<file path="src/rtl/level_meter_refresh_scheduler.sv">
// Merges left/right level-meter LED arrays into one {right,left} frame per refresh tick, blanking stale channels; also drives LED brightness PWM.
// Latency: a tick in cycle T presents o_valid in cycle T+1; o_pwm_on is one cycle behind the PWM counter.
// Backpressure: inputs never stall; a frame holds until o_ready, and ticks landing while it is pending are dropped and flagged on o_missed.
module level_meter_refresh_scheduler #(
    parameter int indicator_width       = 32,
    parameter int refresh_period_cycles = 500000,
    parameter int stale_ticks           = 8,
    parameter int brightness_bits       = 4
) (
    input  logic                         clk,
    input  logic                         reset,
    input  logic                         l_valid,
    output logic                         l_ready,
    input  logic [indicator_width-1:0]   l_array,
    input  logic                         r_valid,
    output logic                         r_ready,
    input  logic [indicator_width-1:0]   r_array,
    output logic                         o_valid,
    input  logic                         o_ready,
    output logic [2*indicator_width-1:0] o_data,
    output logic                         o_missed,
    input  logic [brightness_bits-1:0]   brightness,
    output logic                         o_pwm_on
);

    localparam int TW = $clog2(refresh_period_cycles);
    localparam int SW = $clog2(stale_ticks + 1);
    localparam logic [TW-1:0] TIMER_MAX = TW'(refresh_period_cycles - 1);
    localparam logic [SW-1:0] STALE_MAX = SW'(stale_ticks);

    typedef enum logic {
        IDLE,
        SEND
    } state_t;

    logic                       rdy_q;
    logic                       l_cap;
    logic                       r_cap;
    logic [indicator_width-1:0] shadow_l;
    logic [indicator_width-1:0] shadow_r;
    logic [SW-1:0]              stale_l;
    logic [SW-1:0]              stale_r;
    logic [TW-1:0]              timer;
    logic                       tick;
    logic [indicator_width-1:0] frame_l;
    logic [indicator_width-1:0] frame_r;
    logic                       load_frame;
    state_t                     state_q;
    state_t                     state_d;
    logic [brightness_bits-1:0] pwm_cnt;
    logic [brightness_bits-1:0] duty;

    assign l_ready = rdy_q;
    assign r_ready = rdy_q;
    assign l_cap   = l_valid & rdy_q;
    assign r_cap   = r_valid & rdy_q;
    assign tick    = (timer == TIMER_MAX);

    always_ff @(posedge clk or posedge reset) begin
        if (reset) begin
            rdy_q <= 1'b0;
            timer <= '0;
        end else begin
            rdy_q <= 1'b1;
            timer <= tick ? '0 : timer + 1'b1;
        end
    end

    // A capture always wins over the tick increment, so a channel refreshed on the tick is never aged.
    always_ff @(posedge clk or posedge reset) begin
        if (reset) begin
            shadow_l <= '0;
            shadow_r <= '0;
            stale_l  <= STALE_MAX;
            stale_r  <= STALE_MAX;
        end else begin
            if (l_cap) begin
                shadow_l <= l_array;
                stale_l  <= '0;
            end else if (tick && stale_l != STALE_MAX) begin
                stale_l  <= stale_l + 1'b1;
            end
            if (r_cap) begin
                shadow_r <= r_array;
                stale_r  <= '0;
            end else if (tick && stale_r != STALE_MAX) begin
                stale_r  <= stale_r + 1'b1;
            end
        end
    end

    assign frame_l = (stale_l < STALE_MAX) ? shadow_l : '0;
    assign frame_r = (stale_r < STALE_MAX) ? shadow_r : '0;

    always_ff @(posedge clk or posedge reset) begin
        if (reset) begin
            state_q <= IDLE;
            o_data  <= '0;
        end else begin
            state_q <= state_d;
            if (load_frame) begin
                o_data <= {frame_r, frame_l};
            end
        end
    end

    always_comb begin
        state_d    = state_q;
        load_frame = 1'b0;
        o_valid    = 1'b0;
        o_missed   = 1'b0;
        case (state_q)
            IDLE: begin
                if (tick) begin
                    load_frame = 1'b1;
                    state_d    = SEND;
                end
            end
            SEND: begin
                o_valid  = 1'b1;
                o_missed = tick;
                if (o_ready) begin
                    state_d = IDLE;
                end
            end
            default: state_d = IDLE;
        endcase
    end

    // Duty only changes at the counter wrap so a brightness update never truncates a lit period.
    always_ff @(posedge clk or posedge reset) begin
        if (reset) begin
            pwm_cnt  <= '0;
            duty     <= '0;
            o_pwm_on <= 1'b0;
        end else begin
            pwm_cnt  <= pwm_cnt + 1'b1;
            if (&pwm_cnt) begin
                duty <= brightness;
            end
            o_pwm_on <= (pwm_cnt < duty);
        end
    end

endmodule
</file>
<file path="config.mk">
export PLATFORM = asap7
export DESIGN_NAME = level_meter_refresh_scheduler
export DESIGN_NICKNAME = d
export VERILOG_FILES = /design/src/rtl/level_meter_refresh_scheduler.sv
export SDC_FILE = /design/constraint.sdc
export NUM_CORES = 1
export LEC_CHECK = 0
export ABC_AREA = 1
export BUFFER_PORTS_ARGS = -buffer_cell BUFx2_ASAP7_75t_R
export CAP_MARGIN = 40
export CORE_MARGIN = 1
export CORE_UTILIZATION = 53
export CORNER = TC
export DETAILED_ROUTE_END_ITERATION = 6
export PLACE_DENSITY = 0.79
export SLEW_MARGIN = 25
export SYNTH_ARGS = -nofsm -noshare
export SYNTH_HDL_FRONTEND = slang
export SYNTH_SLANG_ARGS = --single-unit
</file>
<file path="constraint.sdc">
# times in ps, capacitances in fF
create_clock -name clk -period 670 [get_ports clk]
set_clock_uncertainty 10 [all_clocks]
set_input_delay 67 -clock clk [delete_from_list [all_inputs] [get_ports clk]]
set_output_delay 67 -clock clk [all_outputs]
set_load 0.5 [all_outputs]
</file>
==> impl_metrics.toml, run 1 <==
[critical_path]
worstSetupStartpoint = "timer[0]"
path_buf_inv = 1
worst-setup-path-type = "reg2reg"
cp.required_ps = 722
cp_max_fo = 34
worstSetupEndpointType = "flip-flop"
slowest_stage = "NAND2x2"
crit_path_start_kind = "flip-flop"
path_delay_family = "simple AND/OR/NAND/NOR gates"
cp.arrival_ps = 469
path_cells = "NOR2x2, NAND2x2, NOR3x1, NAND2x2, BUFx6f, OAI21x1, OAI21x1"
r2r_start = "timer[0]"
slowest_delay_ps = 93

[routing]
post_drt_wl_per_cell_um = 1.81
postRouteAntennaNets = 0
top_layer = "M5"
wl_m3_mm = 1.23
wl_m2_um = 853
drt_first_pass_iters = 4
totalWireLength_mm = 2.43
drcViolationCount = 0
drt_first_iter_violations = 151
via_count = 8708
vias_per_cell = 6.46
wl_m4_um = 260

[synth]
synthFlopType = "DFFASRHQNx1"
netlist-cell-type-count = 27
synth_warnings = 1
synthArstFlopShare = 1.00
synthesis.area_um2 = 128
synth_seq_cells = 166
syn_inst = 895
syn_avg_cell_area_um2 = 0.143
ys_seq_area_frac = 0.490

[placement]
dp_hpwl_mm = 1.63
place_inst = 1270
post-place-ws_ps = 256
portBuffers = 141
place_congestion = 0.549

[die]
die_w_um = 17.6
coreArea_um2 = 239
rows = 57
num_io_pins = 142
initial_core_util = 0.538
die_h_um = 17.6
die-area_um2 = 308

[global_routing]
grt_pass1_wl_mm = 3.88
grt_overflow = 0
grt_max_degree = 93
grtUsageTotal = 0.0971
grt_pass1_vias = 8022

[final_layout]
drive_gt1_frac = 0.225
antenna_cells = 0
synthToLayoutAreaGrowth_pct = 20.7
fin_nets = 1294
instances_no_fill = 1348
final_common_cell = "BUFx2"
final_cell_mix = "BUFx2, TIEHIx1, INVx1, DFFASRHQNx1, OAI21x1"

[cts]
cts_buffers = 17
cts_sinks = 166
cts.clk_slew.worst_paths_ps = 18
cts_buffer_depth = 2
tritoncts = "built"
root_buffer = "BUFx4"
ctsHtreeMaxLevel = 4
clk_latency_ps = 85

[pwr]
p_total_mw = 0.553
power.density_nw_per_um2 = 3570
leakage_nw = 110
ir_drop_mv = 1.53

[timing]
hold_viol_final = 0
fmax_ghz = 2.40
fin_crit_sh = 0.622
fin_crit_ps = 416
setup-tns-final_ps = 0
rsz0062_at_grt = "no"
finalWorstSetupSlack_ps = 254
report.final.slew_viol_count = 0
relSlewSlack = 0.269
finalSetupViolations = 0
worstMarginPinSlew_ps = 234

[hold_path]
hp-class = "in2reg"
min-delay-start = "r_array[5]"

[run_status]
status = "complete, no violations"

[flow_run]
maxCapViolations = 0
-- cell families (layout without fill, tap and decap cells) --
kind of cell,Yosys count,count (layout),share of synthesized area
flip-flops,166,166,0.490
AND/OR/NAND/NOR,260,260,0.195
buffers and inverters,229,402,0.107
AO/OA/AOI/OAI,221,221,0.185
other,1,167,0.000341
adder cells (fa/ha/maj),1,1,0.00102
XOR/XNOR,17,17,0.0212
-- power by group --
group	leakage [nW]	switching (mW)	total (mW)	internal, mW
clock network	7.62	0.132	0.262	0.130
registers	25.8	0.00479	0.214	0.210
logic	76.8	0.0457	0.0765	0.0307
-- final timing paths --
kind | depth (start not counted) | endpoint | slack [ps]
setup / recovery | 7 | o_data[16] | 254
hold / removal | 3 | shadow_r[5] | 5
setup reg to reg | 7 | o_data[16] | 254
hold reg to reg | 0 | timer[0] | 50
max in group asynchronous | 7 | shadow_r[4] | 440
min in group asynchronous | 4 | shadow_r[16] | 9
-- Yosys cell counts, types with 10 or more instances --
library cell    n  area, µm²
AOI21x1        10       1.17
NAND2x1        96       8.40
NOR2x1         44       3.85
NAND3x1        18       2.89
AND2x2         14       1.22
AO21x1         69       6.04
AND3x1         70       6.12
BUFx12f        10       2.62
OAI21x1       138       16.1
XOR2x2         15       2.41
DFFASRHQNx1   166       62.9
BUFx2          41       2.99
INVx1         170       7.44
-- metrics by stage --
step | hold slack (ps) | utilization | cell area, µm²
floorplan | 44.9 | - | 136
global placement | 46.1 | 0.604 | 144
detailed placement | 47.1 | 0.604 | 144
CTS | 0.480 | 0.635 | 151
global route | 0.133 | 0.650 | 155
finish | 4.59 | 0.650 | 155
-- state kept, by name (all words and copies together) (netlist names) --
name      flops
duty          4
l_ready       1
o_data       64
o_pwm_on      1
pwm_cnt       4
shadow_l     32
shadow_r     32
stale_l       4
stale_r       4
state_q       1
timer        19
-- area by class of cell --
cell class                      count  area, µm²
Tie cell                          167       7.30
Inverter                          174       7.77
Clock inverter                     13       2.80
Multi-Input combinational cell    499       51.7
Fill cell                        1228       83.6
Sequential cell                   166       62.9
Clock buffer                       19       3.75
Tap cell                          114       3.32
Timing Repair Buffer              196       15.4
-- metal layers --
| layer | vias up | global-route usage |
|---|---|---|
| M7 | - | 0 |
| M4 | 99 | 0.0290 |
| M3 | 562 | 0.200 |
| M5 | 0 | 0.0262 |
| M1 | 3277 | - |
| M6 | 0 | 0 |
| M2 | 4770 | 0.222 |
-- worst min-delay path, delay by kind of cell --
family | cells | cell delay [ps]
AO/OA/AOI/OAI | 1 | 18
buffers and inverters | 1 | 15
AND/OR/NAND/NOR | 1 | 15
-- what timing repair did --
| item | in CTS | in global routing |
|---|---|---|
| setup buffers | 0 | 0 |
| hold buffers | 10 | 33 |
| hold endpoints to repair | 9 | 49 |
| resized for setup | 0 | 0 |
Power figures use the tool's default switching activity.
==> inputs of run 2 (changes only) <==
==> constraint.sdc (replaced) <==
# times in ps, capacitances in fF
create_clock -name clk -period 335 [get_ports clk]
set_clock_uncertainty 10 [all_clocks]
set_input_delay 33.5 -clock clk [delete_from_list [all_inputs] [get_ports clk]]
set_output_delay 33.5 -clock clk [all_outputs]
set_load 0.5 [all_outputs]
==> run 2 against run 1 <==
Effect of this change: clock power increased by 110%; critical endpoint is now o_missed; sequential power up 100%; via count grew 11%; highest routed layer unchanged.
==> impl_metrics.toml, run 2 (synthesized netlist as in run 1, its figures left out) <==
[run_status]
status = "complete, no violations"

[critical_path]
path_delay_family = "simple AND/OR/NAND/NOR gates"
path_cells = "NOR2x1, NAND2x2, NOR2x2, NAND2x2, NOR2x2, AND2x4, BUFx6f"
cp.required_ps = 292
worst-setup-path-type = "reg2out"
cp_max_fo = 3
cp.arrival_ps = 286
slowest_delay_ps = 65
path_buf_inv = 1
worstSetupEndpointType = "output port"
crit_path_start_kind = "flip-flop"
slowest_stage = "DFFASRHQNx1"

[routing]
post_drt_wl_per_cell_um = 1.76
postRouteAntennaNets = 0
drt_first_iter_violations = 157
drt_first_pass_iters = 5
vias_per_cell = 6.28
via_count = 9693
drcViolationCount = 0
totalWireLength_mm = 2.72

[final_layout]
antenna_cells = 0
multi_input_area_um2 = 51.9
drive_gt1_frac = 0.333
post-route-util = 0.715
seq_area_um2 = 62.9
final_common_cell = "BUFx2"
num-fill-cells = 1097
largest_register_ffs = 64
final_cell_mix = "BUFx2, TIEHIx1, INVx1, DFFASRHQNx1, OAI21x1"
reg_top3 = "o_data (64), shadow_l (32), shadow_r (32)"
largest_register = "o_data"
instances_no_fill = 1543
postLayoutCellArea_um2 = 171
synthToLayoutAreaGrowth_pct = 32.9
fin_nets = 1489

[timing]
rsz0062_at_grt = "yes"
relSlewSlack = 0.474
finalWorstSetupSlack_ps = 5.28
report.final.slew_viol_count = 0
hold_viol_final = 0
worstMarginPinSlew_ps = 168
fmax_ghz = 3.03
fin_crit_ps = 330
finalSetupViolations = 0
setup-tns-final_ps = 0
fin_crit_sh = 0.984

[global_routing]
grtUsageTotal = 0.108
grt_pass1_vias = 9106
grt_overflow = 0
grt_max_degree = 56
grt_pass1_wl_mm = 4.36

[placement]
place_inst = 1294
place_congestion = 0.556
portBuffers = 141
placed_area_um2 = 147
post-place-ws_ps = 23.0
dp_hpwl_mm = 1.75

[cts]
ctsHtreeMaxLevel = 4
cts_sinks = 166
tritoncts = "built"
clk_latency_ps = 87
root_buffer = "BUFx4"
cts_buffer_depth = 2
cts_buffers = 17
cts.clk_slew.worst_paths_ps = 19

[pwr]
ir_drop_mv = 3.82
leakage_nw = 132
power.density_nw_per_um2 = 6750

[die]
die_h_um = 17.6
rows = 57
die-area_um2 = 308
num_io_pins = 142
die_w_um = 17.6
coreArea_um2 = 239
initial_core_util = 0.538

[hold_path]
hp-class = "in2reg"

[flow_run]
maxCapViolations = 0
==> run 2: layout make-up <==
type,count,share of cell area
flip-flops and latches,166,0.369
multi-input cells,499,0.304
repair buffers,391,0.177
inverters,174,0.0455
tie cells,167,0.0428
clock inverters,14,0.0214
clock buffers,18,0.0209
well taps,114,0.0195
==> run 2: final timing paths <==
| path | slack [ps] | start | depth (start not counted) | to |
|---|---|---|---|---|
| max in group asynchronous | 190 | reset | 6 | o_data[13] |
| min | 4 | r_array[30] | 5 | shadow_r[30] |
| min in group asynchronous | 15 | reset | 5 | o_data[43] |
| max reg2reg | 6 | timer[3] | 9 | o_data[61] |
| min reg2reg | 50 | pwm_cnt[0] | 0 | pwm_cnt[0] |
| max | 5 | timer[3] | 7 | o_missed |
==> run 2: metal layers <==
layer,track usage,vias up,wire length [µm]
M1,-,3666,-
M2,0.247,5246,900
M3,0.227,681,1410
M4,0.0290,100,331
M5,0.0243,0,83
M6,0,0,0
M7,0,-,0
==> run 2: timing repair <==
item	CTS	global route
pin swaps	6	9
gates cloned	0	0
hold buffers	163	27
endpoints found under the hold margin	129	27
endpoints found under the setup margin	1	1
setup buffers	15	13
resized for setup	3	4
==> run 2: metrics by stage <==
step	hold WS, ps	power [mW]
final	4.09	1.15
after global routing	0.142	1.18
after CTS	0.0998	1.15
after detailed placement	37.5	0.581
after global placement	36.9	0.579
after floorplan	20.3	0.552
==> run 2: worst min-delay path, cell delays in order <==
cell    delay [ps]
BUFx2           15
BUFx2           17
BUFx2           17
AND3x1          14
AO21x1          17
==> run 2: power breakdown <==
part	switching [mW]	total [mW]	leakage, nW	internal [mW]
sequential	0.00973	0.429	25.8	0.419
combinational	0.100	0.182	97.7	0.0814
clock	0.282	0.542	8.02	0.260
==> inputs of run 3 (changes only) <==
==> constraint.sdc (replaced) <==
# times in ps, capacitances in fF
create_clock -name clk -period 335 [get_ports clk]
set_clock_uncertainty 10 [all_clocks]
set_input_delay 67 -clock clk [delete_from_list [all_inputs] [get_ports clk]]
set_output_delay 67 -clock clk [all_outputs]
set_load 0.5 [all_outputs]
==> run 3 against run 2 <==
Effect of this change: the flow now finishes with violations (setup timing); fmax decreased by 9.1%; clock-buffer cell count unchanged; sequential share of layout area rose by 2.9 points; via count decreased by 7.4%; design area decreased by 7.3%; utilization shrank 5.2 points; sequential power about the same; setup slack worse by 33 ps; critical endpoint unchanged.
==> impl_metrics.toml, run 3 (synthesized netlist as in run 1, its figures left out) <==
[cts]
tritoncts = "built"
ctsHtreeMaxLevel = 4
cts_sinks = 166
clk_latency_ps = 86
cts.clk_slew.worst_paths_ps = 17
cts_buffers = 17
root_buffer = "BUFx4"
cts_buffer_depth = 2

[global_routing]
use_m3 = 0.211
use_m2 = 0.237
grt-busiest-layer = "M2"
grt_pass1_wl_mm = 4.09
grt_pass1_vias = 8289
grt_overflow = 0
use_m4 = 0.0300
grtUsageTotal = 0.103
grt_max_degree = 55

[critical_path]
path_delay_family = "simple AND/OR/NAND/NOR gates"
path_cells = "INVx1, NAND2x1, NOR3x1, NAND2x2, NOR2x2, AND2x2, BUFx3"
cp.required_ps = 258
slowest_delay_ps = 66
cp.arrival_ps = 286
crit_path_start_kind = "flip-flop"
slowest_stage = "DFFASRHQNx1"
cp_max_fo = 2
worst-setup-path-type = "reg2out"
worstSetupEndpointType = "output port"
path_buf_inv = 2

[placement]
portBuffers = 141
dp_hpwl_mm = 1.81
place_congestion = 0.553
post-place-ws_ps = 23.5

[pwr]
power_switching_mw = 0.352
power.density_nw_per_um2 = 6810
combPwrFrac = 0.141
clkPwrFrac = 0.461
internal_power_mw = 0.726
ir_drop_mv = 3.10
p_total_mw = 1.08
power.share.sequential = 0.398
leakage_nw = 120
sw_frac_of_total = 0.327

[timing]
relSlewSlack = 0.531
hold_viol_final = 0
fmax_ghz = 2.76
whs_ps = 3.80
rsz0062_at_grt = "yes"
report.final.slew_viol_count = 0
finalSetupViolations = 1
setup-tns-final_ps = -27.8
fin_crit_ps = 363
finalWorstSetupSlack_ps = -27.8
fin_crit_sh = 1.08
worstMarginPinSlew_ps = 150

[routing]
drcViolationCount = 0
drt_first_iter_violations = 161
wl_m3_mm = 1.32
post_drt_wl_per_cell_um = 1.85
postRouteAntennaNets = 0
wl_m4_um = 305
vias_per_cell = 6.46
totalWireLength_mm = 2.57
via_count = 8978
wl_m2_um = 867
drt_first_pass_iters = 4

[die]
die_h_um = 17.6
rows = 57
coreArea_um2 = 239
num_io_pins = 142
die_w_um = 17.6
initial_core_util = 0.538
die-area_um2 = 308

[run_status]
status = "finished with violations"
violations = "setup timing"

[final_layout]
fin_nets = 1336
largest_register = "o_data"
largest_register_ffs = 64
reg_top3 = "o_data (64), shadow_l (32), shadow_r (32)"
drive_gt1_frac = 0.252
final_common_cell = "BUFx2"
antenna_cells = 0
final_cell_mix = "BUFx2, TIEHIx1, INVx1, DFFASRHQNx1, OAI21x1"
synthToLayoutAreaGrowth_pct = 23.2

[hold_path]
hp-class = "in2reg"

[flow_run]
maxCapViolations = 0
[run 3: routing by layer]
metal  vias to the layer above  part of all wire
M2                        4878              0.34
M6                           0                 0
M4                         102              0.12
M1                        3359                 -
M7                           -                 0
M3                         639              0.51
M5                           0             0.033
[run 3: path summary, 6_finish.rpt]
kind | depth (start not counted) | startpoint | slack (ps) | endpoint
max | 7 | timer[18] | -28 | o_missed
min in group asynchronous | 3 | reset | 12 | o_data[48]
max reg2reg | 9 | timer[4] | 7 | o_data[53]
min reg2reg | 0 | pwm_cnt[0] | 50 | pwm_cnt[0]
max in group asynchronous | 4 | reset | 190 | o_data[21]
min | 3 | l_array[24] | 4 | shadow_l[24]
[run 3: what timing repair did]
item                                    4_1_cts  5_1_grt
pin swaps                                     9        7
setup buffers                                16        9
endpoints found under the hold margin        22       26
hold buffers                                  7       26
cloned                                        0        0
resized for setup                             4        2
endpoints found under the setup margin        3        3
[run 3: power by group through the flow]
stage                     Sequential (mW)  Combinational, mW  Clock [mW]
after global placement              0.438              0.142           0
final                               0.429              0.152       0.496
after floorplan                     0.438              0.114           0
after detailed placement            0.439              0.143           0
after global routing                0.430              0.161       0.520
after CTS                           0.429              0.146       0.500
[run 3: layout make-up]
type / instances / area, µm²
multi-input combinational: 499 / 51.8
tap: 114 / 3.32
inverter: 174 / 7.79
clock inverter: 13 / 2.20
timing repair buffer: 238 / 19.2
tie: 167 / 7.30
sequential: 166 / 62.9
clock buffer: 18 / 3.57
fill: 1185 / 80.4
[run 3: tightest hold or removal path: cells and delay by family]
| kind | cells | cell delay, ps |
|---|---|---|
| and+or+nand+nor | 1 | 14 |
| buffers and inverters | 1 | 15 |
| AOI/OAI and AO/OA | 1 | 17 |
[run 3: through the flow]
stage / std cells / area (µm²) / util
after global routing: 1389 / 158 / 0.663
after detailed placement: 1300 / 148 / 0.619
final: 1389 / 158 / 0.663
after CTS: 1354 / 155 / 0.651
after global placement: 1300 / 148 / 0.619
after floorplan: 1061 / 136 / -
